File: config.mk
export PLATFORM = asap7
export DESIGN_NAME = cas_decode_sched
export DESIGN_NICKNAME = d
export VERILOG_FILES = /design/src/rtl/cas_decode_sched_pkg.sv /design/src/rtl/cas_decode_core.sv /design/src/rtl/cas_decode_sched.sv
export SDC_FILE = /design/constraint.sdc
export NUM_CORES = 1
export LEC_CHECK = 0
export BUFFER_PORTS_ARGS = -buffer_cell BUFx2_ASAP7_75t_R
export CORE_MARGIN = 1.2
export CORE_UTILIZATION = 40
export CORNER = WC
export CTS_CLUSTER_DIAMETER = 50
export CTS_CLUSTER_SIZE = 28
export DETAILED_ROUTE_END_ITERATION = 7
export HOLD_SLACK_MARGIN = 6.0
export MAX_ROUTING_LAYER = M5
export PLACE_DENSITY = 0.73
export SLEW_MARGIN = 10
export SYNTH_ARGS = -nofsm -noshare
export SYNTH_HDL_FRONTEND = slang
export SYNTH_SLANG_ARGS = --single-unit
File: constraint.sdc
# times in ps, capacitances in fF
create_clock -name clock -period 395 [get_ports clock]
set_input_delay 79 -clock clock [delete_from_list [all_inputs] [get_ports clock]]
set_output_delay 79 -clock clock [all_outputs]
set_load 5 [all_outputs]
File: src/rtl/cas_decode_sched_pkg.sv
// Shared types and constants for the case-decode scheduler.
package cas_decode_sched_pkg;

  typedef enum logic [1:0] {IDLE, EXEC, RESP} state_t;

  // Pattern with don't-care bits: a bit takes part in the match only where msk is 1.
  typedef struct packed {
    logic [2:0] val;
    logic [2:0] msk;
  } pat_t;

  localparam pat_t PAT_10X = '{val: 3'b100, msk: 3'b110};
  localparam pat_t PAT_0X1 = '{val: 3'b001, msk: 3'b101};

  localparam logic [2:0] C_THREE = 3'b011;
  localparam logic [2:0] C_TWO   = 3'b010;

  function automatic logic pat_match(input logic [2:0] b, input pat_t p);
    return (b & p.msk) == p.val;
  endfunction

endpackage

File: src/rtl/cas_decode_core.sv
// Combinational case-decode table; first matching pattern wins.
module cas_decode_core
  import cas_decode_sched_pkg::*;
(
  input  logic       a,
  input  logic [2:0] b,
  output logic [2:0] c_next,
  output logic       d_next
);

  // Default row first, then the prioritised patterns override it.
  always_comb begin
    c_next = C_TWO;
    d_next = a;
    if (pat_match(b, PAT_10X)) begin
      d_next = 1'b1;
      c_next = a ? C_THREE : 3'b000;
    end else if (pat_match(b, PAT_0X1)) begin
      d_next = 1'b0;
      c_next = C_TWO;
    end
  end

endmodule

File: src/rtl/cas_decode_sched.sv
// Round-robin scheduler sharing one registered case-decode datapath among NREQ requesters.
module cas_decode_sched
  import cas_decode_sched_pkg::*;
#(
  parameter int NREQ  = 4,
  parameter int ID_W  = 2,
  parameter int CNT_W = 8
) (
  input  logic              clock,
  input  logic              reset,
  input  logic [NREQ-1:0]   req,
  input  logic [NREQ-1:0]   req_a,
  input  logic [3*NREQ-1:0] req_b,
  output logic [NREQ-1:0]   gnt,
  output logic              out_valid,
  input  logic              out_ready,
  output logic [ID_W-1:0]   out_id,
  output logic [2:0]        c,
  output logic              d,
  output logic              busy,
  output logic [CNT_W-1:0]  done_cnt
);

  state_t          state, state_n;
  logic [ID_W-1:0] ptr, win;
  logic            op_a;
  logic [2:0]      op_b;
  logic [2:0]      c_next;
  logic            d_next;

  // First set request bit searching upward from p+1, wrapping around.
  function automatic logic [ID_W-1:0] rr_pick(input logic [NREQ-1:0] r,
                                               input logic [ID_W-1:0] p);
    logic [ID_W-1:0] w;
    logic            found;
    int              idx;
    w     = '0;
    found = 1'b0;
    for (int i = 1; i <= NREQ; i++) begin
      idx = (int'(p) + i) % NREQ;
      if (!found && r[idx]) begin
        w     = ID_W'(idx);
        found = 1'b1;
      end
    end
    return w;
  endfunction

  assign win  = rr_pick(req, ptr);
  assign busy = (state != IDLE);

  cas_decode_core u_core (
    .a      (op_a),
    .b      (op_b),
    .c_next (c_next),
    .d_next (d_next)
  );

  // State register.
  always_ff @(posedge clock) begin
    if (reset) state <= IDLE;
    else       state <= state_n;
  end

  // Next-state: grant on any request, one decode cycle, then wait for acceptance.
  always_comb begin
    state_n = state;
    case (state)
      IDLE:    if (|req) state_n = EXEC;
      EXEC:    state_n = RESP;
      RESP:    if (out_ready) state_n = IDLE;
      default: state_n = IDLE;
    endcase
  end

  // Datapath: operand capture on grant, decode register in EXEC, result handshake in RESP.
  always_ff @(posedge clock) begin
    if (reset) begin
      gnt       <= '0;
      out_valid <= 1'b0;
      out_id    <= '0;
      c         <= '0;
      d         <= 1'b0;
      done_cnt  <= '0;
      ptr       <= ID_W'(NREQ - 1);
      op_a      <= 1'b0;
      op_b      <= '0;
    end else begin
      gnt <= '0;
      case (state)
        IDLE: if (|req) begin
          op_a   <= req_a[win];
          op_b   <= req_b[3*win +: 3];
          out_id <= win;
          ptr    <= win;
          gnt    <= {{(NREQ-1){1'b0}}, 1'b1} << win;
        end
        EXEC: begin
          c         <= c_next;
          d         <= d_next;
          out_valid <= 1'b1;
        end
        RESP: if (out_ready) begin
          out_valid <= 1'b0;
          if (done_cnt != '1) done_cnt <= done_cnt + CNT_W'(1);
        end
        default: ;
      endcase
    end
  end

endmodule
File: asap7_excerpts/config.mk
# From asap7/config.mk (excerpt)
# The design's config.mk overrides what is set with ?=.
export DONT_USE_CELLS          = *x1p*_ASAP7* *xp*_ASAP7*
export DONT_USE_CELLS          += SDF* ICG*
export PLACE_DENSITY ?= 0.60
export MIN_ROUTING_LAYER       ?= M2
export MIN_CLK_ROUTING_LAYER   ?= M4
export MAX_ROUTING_LAYER       ?= M7
File: asap7_excerpts/tech.lef
# From asap7/lef/asap7_tech_1x_201209.lef (excerpt)
LAYER M2
  TYPE ROUTING ;
  DIRECTION HORIZONTAL ;
  WIDTH 0.018 ;
  PITCH 0.045 0.036 ;
END M2
LAYER M3
  TYPE ROUTING ;
  DIRECTION VERTICAL ;
  PITCH 0.036 ;
  WIDTH 0.018 ;
END M3
LAYER M4
  TYPE ROUTING ;
  DIRECTION HORIZONTAL ;
  PITCH 0.048 ;
  WIDTH 0.024 ;
END M4
LAYER M5
  TYPE ROUTING ;
  DIRECTION VERTICAL ;
  PITCH 0.048 ;
  WIDTH 0.024 ;
END M5
LAYER M6
  TYPE ROUTING ;
  DIRECTION HORIZONTAL ;
  PITCH 0.064 ;
  WIDTH 0.032 ;
END M6
LAYER M7
  TYPE ROUTING ;
  DIRECTION VERTICAL ;
  PITCH 0.064 ;
  WIDTH 0.032 ;
  TYPE ROUTING ;
  DIRECTION VERTICAL ;
END M7
# From asap7/lef/asap7sc7p5t_28_R_1x_220121a.lef (excerpt)
SITE asap7sc7p5t
  CLASS CORE ;
  SIZE 0.054 BY 0.270 ;
END asap7sc7p5t
File: asap7_excerpts/setRC.tcl
# From asap7/setRC.tcl (excerpt)
# kohm/um and fF/um, for estimates until the routed wires are extracted.
set_layer_rc -layer M2 -resistance 4.62311E-02 -capacitance 1.84542E-01
set_layer_rc -layer M3 -resistance 3.63251E-02 -capacitance 1.53955E-01
set_layer_rc -layer M4 -resistance 2.03083E-02 -capacitance 1.89434E-01
set_layer_rc -layer M5 -resistance 1.93005E-02 -capacitance 1.71593E-01
set_layer_rc -layer M6 -resistance 1.18619E-02 -capacitance 1.76146E-01
set_layer_rc -layer M7 -resistance 1.25311E-02 -capacitance 1.47030E-01
set_wire_rc -signal -resistance 3.23151E-02 -capacitance 1.73323E-01
set_wire_rc -clock -resistance 5.13971E-02 -capacitance 1.44549E-01
File: asap7_excerpts/cells.lib
/* An excerpt, not the whole library; the values are those that the flow read. Cells: for some kinds
   of gate, the type with the most instances after synthesis (run 1). It also covers part of the
   worst setup path after layout (run 1). Delay tables are given for some arcs of that path, cut to
   the rows and columns near its slews and loads. Of an arc's conditions, only those that set its
   delay on the path are kept. The other tables are samples, cut to their first index points. Units
   and nominal conditions, the same in each file, are given once. Everything else is left out. */
/* asap7/lib/NLDM/asap7sc7p5t_INVBUF_RVT_SS_nldm_220122.lib.gz */
library (asap7sc7p5t_INVBUF_RVT_SS_nldm_211120) {
  delay_model : table_lookup;
  capacitive_load_unit (1,ff);
  leakage_power_unit : "1pW";
  time_unit : "1ps";
  voltage_unit : "1V";
  input_threshold_pct_fall : 50;
  input_threshold_pct_rise : 50;
  nom_temperature : 100;
  nom_voltage : 0.63;
  output_threshold_pct_fall : 50;
  output_threshold_pct_rise : 50;
  slew_lower_threshold_pct_fall : 10;
  slew_lower_threshold_pct_rise : 10;
  slew_upper_threshold_pct_fall : 90;
  slew_upper_threshold_pct_rise : 90;
  operating_conditions (PVT_0P63V_100C) {
    process : 1;
    temperature : 100;
    voltage : 0.63;
  }
  cell (INVx1_ASAP7_75t_R) {
    area : 0.04374;
    leakage_power () {
      value : 707.158;
    }
    pin (Y) {
      direction : output;
      function : "!A";
      max_capacitance : 46.08;
    }
    pin (A) {
      direction : input;
      capacitance : 0.578766;
    }
  }
}
/* asap7/lib/NLDM/asap7sc7p5t_OA_RVT_SS_nldm_211120.lib.gz */
library (asap7sc7p5t_OA_RVT_SS_nldm_211120) {
  cell (OA211x2_ASAP7_75t_R) {
    area : 0.11664;
    leakage_power () {
      value : 2244.72;
    }
    pin (Y) {
      direction : output;
      function : "(A1 * B * C) + (A2 * B * C)";
      max_capacitance : 92.16;
    }
    pin (A1) {
      direction : input;
      capacitance : 0.452518;
    }
    pin (A2) {
      direction : input;
      capacitance : 0.481403;
    }
    pin (B) {
      direction : input;
      capacitance : 0.364942;
    }
    pin (C) {
      direction : input;
      capacitance : 0.375156;
    }
  }
}
/* asap7/lib/NLDM/asap7sc7p5t_SEQ_RVT_SS_nldm_220123.lib */
library (asap7sc7p5t_SEQ_RVT_SS_nldm_220123) {
  lu_table_template (delay_template_7x7) {
    variable_1 : input_net_transition;
    variable_2 : total_output_net_capacitance;
  }
  power_lut_template (passive_power_template_7x1) {
    variable_1 : input_transition_time;
  }
  cell (DFFHQNx1_ASAP7_75t_R) {
    area : 0.2916;
    leakage_power () {
      value : 3148.24;
    }
    pin (QN) {
      direction : output;
      function : "IQN";
      max_capacitance : 46.08;
      timing () {
        related_pin : "CLK";
        timing_sense : non_unate;
        timing_type : rising_edge;
        cell_fall (delay_template_7x7) {
          index_1 ("40, 80, 160");
          index_2 ("0.72, 1.44");
          values ( \
            "81.2066, 89.5065", \
            "91.8459, 100.137", \
            "106.723, 115.02" \
          );
        }
      }
    }
    pin (CLK) {
      direction : input;
      capacitance : 0.446638;
      internal_power () {
        when : "(!D * !QN)";
        fall_power (passive_power_template_7x1) {
          index_1 ("5, 10");
          values ( \
            "0.451302, 0.449199" \
          );
        }
      }
    }
    pin (D) {
      direction : input;
      capacitance : 0.524726;
    }
    ff (IQN,IQNN) {
      clocked_on : "CLK";
      next_state : "!D";
    }
  }
}
/* asap7/lib/NLDM/asap7sc7p5t_SIMPLE_RVT_SS_nldm_211120.lib.gz */
library (asap7sc7p5t_SIMPLE_RVT_SS_nldm_211120) {
  lu_table_template (delay_template_7x7_x1) {
    variable_1 : input_net_transition;
    variable_2 : total_output_net_capacitance;
  }
  cell (AND2x2_ASAP7_75t_R) {
    area : 0.08748;
    leakage_power () {
      value : 2258.46;
    }
    pin (Y) {
      direction : output;
      function : "(A * B)";
      max_capacitance : 92.16;
      timing () {
        related_pin : "B";
        timing_sense : positive_unate;
        timing_type : combinational;
        cell_rise (delay_template_7x7_x1) {
          index_1 ("10, 20");
          index_2 ("1.44, 2.88");
          values ( \
            "29.6422, 35.3243", \
            "32.8624, 38.5289" \
          );
        }
      }
    }
    pin (A) {
      direction : input;
      capacitance : 0.447496;
    }
    pin (B) {
      direction : input;
      capacitance : 0.490388;
    }
  }
  cell (OR3x1_ASAP7_75t_R) {
    area : 0.08748;
    pin (Y) {
      direction : output;
      function : "(A) + (B) + (C)";
      max_capacitance : 46.08;
      timing () {
        related_pin : "C";
        timing_sense : positive_unate;
        timing_type : combinational;
        cell_fall (delay_template_7x7_x1) {
          index_1 ("20, 40, 80");
          index_2 ("0.72, 1.44");
          values ( \
            "46.2898, 51.8108", \
            "49.9615, 55.4759", \
            "55.8616, 61.5917" \
          );
        }
      }
    }
    pin (A) {
      direction : input;
      capacitance : 0.549179;
    }
    pin (B) {
      direction : input;
      capacitance : 0.510903;
    }
    pin (C) {
      direction : input;
      capacitance : 0.511424;
    }
  }
  cell (OR4x1_ASAP7_75t_R) {
    area : 0.10206;
    pin (Y) {
      direction : output;
      function : "(A) + (B) + (C) + (D)";
      max_capacitance : 46.08;
      timing () {
        related_pin : "A";
        timing_sense : positive_unate;
        timing_type : combinational;
        cell_fall (delay_template_7x7_x1) {
          index_1 ("20, 40, 80");
          index_2 ("0.72, 1.44, 2.88");
          values ( \
            "52.3696, 58.6737, 68.78", \
            "57.2389, 63.5329, 73.6193", \
            "67.2633, 73.7112, 83.9587" \
          );
        }
      }
    }
    pin (A) {
      direction : input;
      capacitance : 0.553988;
    }
    pin (B) {
      direction : input;
      capacitance : 0.50988;
    }
    pin (C) {
      direction : input;
      capacitance : 0.505853;
    }
    pin (D) {
      direction : input;
      capacitance : 0.524946;
    }
  }
  cell (XNOR2x2_ASAP7_75t_R) {
    area : 0.16038;
    pin (Y) {
      direction : output;
      function : "(A * B) + (!A * !B)";
      max_capacitance : 92.16;
      timing () {
        related_pin : "B";
        timing_sense : negative_unate;
        timing_type : combinational;
        when : "!A";
        cell_rise (delay_template_7x7_x1) {
          index_1 ("20, 40, 80");
          index_2 ("1.44, 2.88");
          values ( \
            "46.7809, 52.0103", \
            "52.4053, 57.6436", \
            "60.2124, 65.4359" \
          );
        }
      }
    }
    pin (A) {
      direction : input;
      capacitance : 0.902191;
    }
    pin (B) {
      direction : input;
      capacitance : 0.858791;
    }
  }
}
Word level (Yosys, flattened, before mapping)
Cells that the tools add are included.

storage, ports and cells
  bits in registers = 27
  input bits = 23
  output and inout bits = 20
  word-level logic and storage cells = 85

operators by class
  $add $sub $neg = 5
  $mul = 1
  $lt $le $gt $ge = 5
  equality and inequality tests = 7
  shifts and indexed selects = 2
  multiplexer cells = 30
  bitwise logic cells = 6
  reductions and logical operators = 19

operator list
  cell                                                 number
  < comparator 3 x 4 -> 1 bit (second input constant)  4
  2-to-1 mux 1 bit                                     15
  2-to-1 mux 2 bit                                     7
  indexed part select 12 x 5 -> 3 bit                  1
  binary-select mux 1 bit (select 2 bit)               5
  adder 8 x 1 -> 8 bit (second input constant)         1
  != test 8 bit (second input constant)                1
  OR reduction 2 bit                                   4
  one-hot mux 2 bit (3 select lines)                   1
  AND reduction 2 bit                                  3
  adder 2 x 1 -> 2 bit (second input constant)         2
  adder 2 bit (second input constant)                  2
  AND 1 bit (first input constant)                     4
  == test 2 x 1 -> 1 bit (second input constant)       2
  == test 2 bit (second input constant)                2
  multiplier 2 x 2 -> 4 bit (first input constant)     1
  != test 2 bit (second input constant)                2
  nonzero test 2 bit                                   2
  OR reduction 4 bit                                   1
  << shifter 1 x 2 -> 4 bit (first input constant)     1
  logical AND 1 bit                                    3
  zero test 1 bit                                      3
  < comparator 2 x 3 -> 1 bit (second input constant)  1
  2-to-1 mux 3 bit                                     1
  other kinds (5)                                      6

Longest topological paths before layout
Gate-level depths: netlist (run 1).

  depth after elaboration = 18
  mapped depth = 7
  gate-level depth less buffers = 5

By module
From an unflattened synthesis (run 1), not the netlist that was laid out.

second synthesis, totals
  cell total of the unflattened synthesis = 187
  area, all modules = 22.205 µm²

modules (own cells, without submodules)
  module            times used  cells an instance  area each (µm²)  sequential area each (µm²)
  cas_decode_sched  1           178                21.593           7.873
  cas_decode_core   1           9                  0.612            0.000

Least setup slack after synthesis (run 1)
Ideal clock, no wire load.

  path type = register to register
  from = reg done_cnt[1]
  to = reg done_cnt[6]
  setup time = 27.6 ps
  arrival = 359.3 ps
  required time = 367.4 ps
  slack = 8.1 ps
  cell stages (with the launch flop) = 7
  path buffers = 1
  clock period less this slack = 386.9 ps
  cell sequence = DFFHQNx1 > OR3x1 > OR4x1 > OR4x1 > OAI21x1 > OA211x2 > BUFx2

between the ends
  cells in the longest elaborated chain, start to end = 2
  elaborated cells between the ends (all ways) = 3
  classes of those cells = 1 x add/sub; 1 x eq/ne; 1 x reduce/logical

RTL lines
  what                                                                          RTL line                 text
  start: declaration                                                            cas_decode_sched.sv:21   output logic [CNT_W-1:0] done_cnt
  start signal: assignment                                                      cas_decode_sched.sv:105  if (done_cnt != '1) done_cnt <= done_cnt + CNT_W'(1);
  parallel branches: the longest is 2 deep, another holds adder 8 x 1 -> 8 bit  n/a

Parallel ways; which one is timed is not known.
A chain may end at the register's enable or synchronous reset.

Final worst setup path (run 1)
  from = reg done_cnt[2]
  to = reg done_cnt[5]

Same word-level chain as after synthesis.

Cells and area after synthesis (run 1), for the excerpt's cell types
cells by type
  library cell                   number  area of all instances (µm²)
  INVx1                          27      1.181
  DFFHQNx1                       26      7.582
  AND2x2                         13      1.137
  OA211x2                        10      1.166
  OR4x1                          6       0.612
  XNOR2x2                        3       0.481
  OR3x1                          3       0.262
  types not in the excerpt (22)  71      7.450
  all cells                      159     19.873

Cell delays on the worst setup path of the routed design (run 1)
Extracted parasitics: loads include the wires, and delays are computed at the effective capacitance, not at the whole load.

start of the path
  path type = register to register
  launch clock arrival = 74.0 ps

arcs
  library cell  timing arc  edge in and out  wire delay to the input (ps)  input transition (ps)  load (fF)  cell delay (ps)  arrival at the output (ps)
  DFFHQNx1      CLK->QN     rise->fall       0.0                           66.5                   1.23       94.1             168.2
  OR3x1         C->Y        fall->fall       0.1                           37.1                   1.35       54.2             222.4
  OR4x1         C->Y        fall->fall       0.2                           25.4                   2.81       75.3             297.8
  OR4x1         A->Y        fall->fall       0.5                           44.7                   1.91       67.9             366.3
  XNOR2x2       B->Y        fall->rise       0.2                           35.6                   0.59       48.1             414.5
  AND2x2        B->Y        rise->rise       0.0                           14.0                   0.60       27.6             442.2

end of the path
  arrival = 442.2 ps
  required time = 451.1 ps
  slack = 8.9 ps

==> results of run 1 <==
layer usage:
metal / part of all wire [%] / wire length, um / global-route usage (%)
M2: 45 / 163 / 11.48
M3: 44 / 162 / 9.731
M4: 7.9 / 29 / 2.023
M5: 3.0 / 11 / 1.722
M6: 0 / 0 / -
M7: 0 / 0 / -
critical path: cells and delay by family, from the launching register on:
| kind | cells | cell delay, ps |
|---|---|---|
| DFF | 1 | 94 |
| and+or+nand+nor | 4 | 225 |
| xor gates and xnor gates | 1 | 48 |
cell type report:
| cell class | instances | area (um2) | share of cell area (%) |
|---|---|---|---|
| Multi-Input combinational cell | 94 | 9.914 | 41.14 |
| Sequential cell | 26 | 7.582 | 31.46 |
| Timing Repair Buffer | 48 | 3.499 | 14.52 |
| Tap cell | 50 | 1.458 | 6.050 |
| Inverter | 28 | 1.268 | 5.263 |
| Clock buffer | 4 | 0.3353 | 1.391 |
| Tie cell | 1 | 0.04374 | 0.1815 |
cell usage in the layout, fill, tap and decap left out:
cell / instances
AND2x4: 1
AND3x2: 3
OR3x1: 3
OA21x2: 8
AND3x1: 4
NAND2x1: 8
OAI21x1: 4
NOR2x1: 6
INVx1: 27
XNOR2x2: 3
DFFHQNx1: 26
BUFx2: 51
AND2x2: 13
OAI22x1: 1
AO22x1: 2
OR4x1: 6
TIELOx1: 1
INVx4: 1
BUFx4f: 1
NOR3x1: 1
AO32x1: 3
AO222x2: 4
NAND3x1: 1
AOI21x1: 1
OR2x2: 5
AO21x1: 7
OA211x2: 10
registers in the layout (all words and copies together), names as in the netlist:
register / flops
done_cnt: 8
gnt: 4
op_b: 3
c: 2
out_id: 2
ptr: 2
state: 2
d: 1
op_a: 1
out_valid: 1
final timing paths:
kind                     from          end  slack [ps]  cells after the start
setup / recovery  done_cnt[2]  done_cnt[5]           9                      5
hold / removal          reset  done_cnt[7]          37                      2
setup reg to reg  done_cnt[2]  done_cnt[5]           9                      5
hold reg to reg   done_cnt[7]  done_cnt[7]          90                      1
where the power goes:
part / internal, uW / total, uW / switching, uW
sequential: 69.9 / 72.9 / 2.89
clock: 9.74 / 27.7 / 17.9
combinational: 22.4 / 47.5 / 24.8
per-stage QoR:
step | instance area [um2] | TNS (ps) | worst slack (ps) | power [uW]
CTS | 23.95 | 0 | 3.307 | 148.3
floorplan | 19.87 | 0 | 8.134 | 115.4
finish | 24.10 | 0 | 8.917 | 148.0
global route | 24.10 | -2.522 | -2.522 | 153.2
detailed placement | 23.62 | 0 | 10.93 | 122.6
global placement | 23.62 | 0 | 11.67 | 122.4
cells by family after synthesis:
logic type	count (synthesis)	share of synthesized area [%]
AND/OR/NAND/NOR	51	24.14
buffers and inverters	38	11.74
AO/OA/AOI/OAI	40	23.33
XOR/XNOR	3	2.421
flip-flops	26	38.15
other	1	0.2201
cells in the mapped netlist, types with 5 or more instances:
cell	instances	area, um2
INVx1	27	1.181
AO21x1	7	0.6124
BUFx2	5	0.3645
NOR2x1	6	0.5249
AND2x2	13	1.137
DFFHQNx1	26	7.582
OR2x2	5	0.4374
NAND2x1	8	0.6998
OA211x2	10	1.166
OA21x2	8	0.8165
OR4x1	6	0.6124
timing repair:
| action | in CTS | in global routing |
|---|---|---|
| hold buffers | 0 | 0 |
| gates resized for setup | 0 | 0 |
| setup buffers | 0 | 2 |
| endpoints found under the setup margin | 0 | 6 |
==> flow_summary.yaml, run 1 <==
die:
  fp.dieH_um: 9.448
  core_um2: 47.02
  pin_count: 43
  die_x_um: 9.448
  fp.dieArea_um2: 89.26
  num_rows: 25
  initial_core_util_pct: 42.26
grt:
  grt_max_degree: 17
  grt_pass1_wl_um: 588
  grt_pass1_vias: 1353
  track_usage_pct: 6.662
  overflow: 0
synth:
  ys_seq_area_share_pct: 38.15
  syn_area_per_cell_um2: 0.1250
  synthCells: 159
  synthFlopType: "DFFHQNx1"
  syn-num-nets: 182
  async_flop_share_pct: 0
  ys_types: 29
  synth-seq-cells: 26
  yosysWarnings: 1
  syn-cell-area_um2: 19.87
worst_setup_path:
  critPathKind: "flop to flop"
  crit_required_ps: 451
  slowest_stage: "DFFHQNx1"
  cp_cell_sequence: "OR3x1, OR4x1, OR4x1, XNOR2x2, AND2x2"
  end_kind: "flop"
  critPathArrivalTime_ps: 442
  max_stage_delay_ps: 94
  cp_max_fo: 4
  path_common_cell: "OR4x1"
  critical_path.startpoint_type: "flop"
place:
  place_inst: 245
  place_congestion: 0.5694
  numPortBuffers: 41
  dpl.hpwl_um: 308.3
timing:
  final_hold_viol_count: 0
  rsz0062_at_grt: "yes"
  slew_viol_final: 0
  finalSetupViolations: 0
  period_needed_ps: 386.1
  timing.fmax_mhz: 2590
  fin_crit_sh_pct: 97.74
  worst_pin_slew_ps: 101.1
  max_slew_margin_pct: 68.42
  fin_worst_skew_ps: 6.867
  hold_ws_ps: 37.30
min_path:
  hp-class: "input port to flop"
clock_network:
  clk_pin_slew_ps: 66
  cts_tree: "built"
  root_buffer: "BUFx2"
  cts.htree.levels: 1
  cts_buffer_depth: 2
  clock-sinks: 26
  clk_latency_ps: 74
  numCtsBuffers: 3
finish:
  stdcell_count: 251
  insertedDiodeCount: 0
  nNetsFinal: 225
  areaGrowthSynthToFinish_pct: 21.27
  drive_gt1_share_pct: 49.75
  postLayoutCoreUtil_pct: 51.26
  fill_cells: 267
routing:
  drt_pass1_iterations: 3
  wirelength_um: 366
  viasPerCell: 5.749
  ant_nets: 0
  drc: 0
  vias: 1443
  wl_per_cell_um: 1.458
  drtIter0Drc: 23
power:
  irDropWorstVdd_uv: 1649
  power_leakage_uw: 0.2979
  p_per_area_nw_per_um2: 6143
run:
  drv_cap: 0
outcome:
  status: "finished, final reports clean"
Power figures use the tool's default switching activity.
==> inputs of run 2 (changes only) <==
==> constraint.sdc (replaced) <==
# times in ps, capacitances in fF
create_clock -name clock -period 395 [get_ports clock]
set_input_delay 19.75 -clock clock [delete_from_list [all_inputs] [get_ports clock]]
set_output_delay 19.75 -clock clock [all_outputs]
set_load 5 [all_outputs]
==> run 2 against run 1 <==
Against the previous run:
- count of clock-buffer cells in the layout unchanged
- utilization rose by 1.4 points
- combinational power grew 1%
- wire length up 2.2%
==> flow_summary.yaml, run 2 (synthesis results as in run 1) <==
min_path:
  min_path_cells: 3
  min_to: "op_b[2]"
  hp-start: "req_b[11]"
  hp-class: "input port to flop"
timing:
  fin_crit_sh_pct: 97.52
  fin_tns_setup_ps: 0
  timing.fmax_mhz: 2596
  period_needed_ps: 385.2
  slew_viol_final: 0
  max_slew_margin_pct: 67.17
  final_hold_viol_count: 0
  worst_pin_slew_ps: 105.1
  finalSetupViolations: 0
  rsz0062_at_grt: "no"
  fin_worst_skew_ps: 7.441
worst_setup_path:
  r2r_start: "done_cnt[2]"
  reg2reg_to: "done_cnt[5]"
  critPathArrivalTime_ps: 440
  reg2reg_depth: 5
  crit_required_ps: 450
  cp_max_fo: 4
  end_kind: "flop"
  rrSetupSlack_ps: 10
  critical_path.startpoint_type: "flop"
  critPathKind: "flop to flop"
finish:
  stdcell_count: 260
  regMostFlops: "done_cnt"
  layout_common_cells: "BUFx2 (60), INVx1 (27), DFFHQNx1 (26)"
  largest_registers: "done_cnt x8, gnt x4, op_b x3"
  drive_gt1_share_pct: 51.90
  insertedDiodeCount: 0
  postLayoutCoreUtil_pct: 52.65
  nNetsFinal: 234
  areaGrowthSynthToFinish_pct: 24.58
  largest_reg_flops: 8
  final_common_cell: "BUFx2"
place:
  place_inst: 246
  numPortBuffers: 41
  place_congestion: 0.5821
  dpl.hpwl_um: 302.5
power:
  power_leakage_uw: 0.3060
  power.share.clock_pct: 18.4
  combPwrFrac_pct: 32.4
  p_seq_share_pct: 49.2
  p_per_area_nw_per_um2: 5990
  p_sw_share_pct: 30.58
  switchingPower_uw: 45.34
  p_int_uw: 102.6
  irDropWorstVdd_uv: 1434
routing:
  wirelength_um: 374
  wl_per_cell_um: 1.438
  vias: 1490
  drt_pass1_iterations: 4
  viasPerCell: 5.731
  ant_nets: 0
  drc: 0
  drtIter0Drc: 26
clock_network:
  root_buffer: "BUFx2"
  clock-sinks: 26
  cts_setup_buffers: 0
  cts_resized: 0
  clk_pin_slew_ps: 66
  cts_buffer_depth: 2
  numCtsBuffers: 3
  cts.htree.levels: 1
  cts_tree: "built"
  clk_latency_ps: 74
die:
  die_x_um: 9.448
  num_rows: 25
  fp.dieArea_um2: 89.26
  fp.dieH_um: 9.448
  pin_count: 43
  core_um2: 47.02
  initial_core_util_pct: 42.26
run:
  drv_cap: 0
grt:
  grt_pass1_wl_um: 620
  track_usage_pct: 6.956
  grt_pass1_vias: 1457
  overflow: 0
  grt_max_degree: 17
outcome:
  status: "finished, final reports clean"
[run 2: layout make-up]
| class | instances | area (um2) |
|---|---|---|
| Tie cell | 1 | 0.04374 |
| Sequential cell | 26 | 7.582 |
| Tap cell | 50 | 1.458 |
| Clock buffer | 4 | 0.3353 |
| Timing Repair Buffer | 57 | 4.155 |
| Multi-Input combinational cell | 94 | 9.914 |
| Fill cell | 258 | 22.26 |
| Inverter | 28 | 1.268 |
[run 2: how the worst max path moves through the flow]
stage	end	slack (ps)	start	depth (start not counted)
2_1_floorplan	done_cnt[6]	8	done_cnt[1]	6
3_3_place_gp	done_cnt[5]	25	done_cnt[2]	5
3_5_place_dp	done_cnt[5]	18	done_cnt[2]	5
4_1_cts	done_cnt[5]	5	done_cnt[2]	5
5_1_grt	done_cnt[5]	0.02	done_cnt[2]	5
6_report	done_cnt[5]	10	done_cnt[2]	5
[run 2: layer usage]
layer  up-vias  wire length [um]  GRT usage, %
M5           0                12         2.056
M4          16                35         1.977
M2         762               157         11.76
M7           -                 0             -
M6           0                 0             -
M1         633                 -             -
M3          79               170         10.26
[run 2: timing repair]
action,in CTS,in global routing
hold buffers,8,2
hold endpoints to repair,10,2
endpoints found under the setup margin,0,4
[run 2: stage by stage]
stage	cell area (um2)	setup slack [ps]	power, uW	hold WS (ps)
2_1_floorplan	19.87	8.134	115.4	40.76
3_3_place_gp	23.69	24.73	122.3	69.64
3_5_place_dp	23.69	17.73	122.5	69.78
4_1_cts	24.61	4.833	148.9	6.329
5_1_grt	24.76	0.02290	153.7	6.050
6_report	24.76	9.795	148.3	8.556
[run 2: critical path, cell delays in order (launching register included)]
cell and delay, ps:
DFFHQNx1 94, OR3x1 54, OR4x1 74, OR4x1 67
XNOR2x2 48, AND2x2 28
[run 2: power by group through the flow]
stage	registers, uW	clock network [uW]	logic, uW
final	73.0	27.3	48.0
after global routing	73.4	29.4	50.9
after CTS	73.0	27.9	48.0
after detailed placement	75.6	0	46.9
after global placement	75.6	0	46.7
after floorplan	75.4	0	40.1
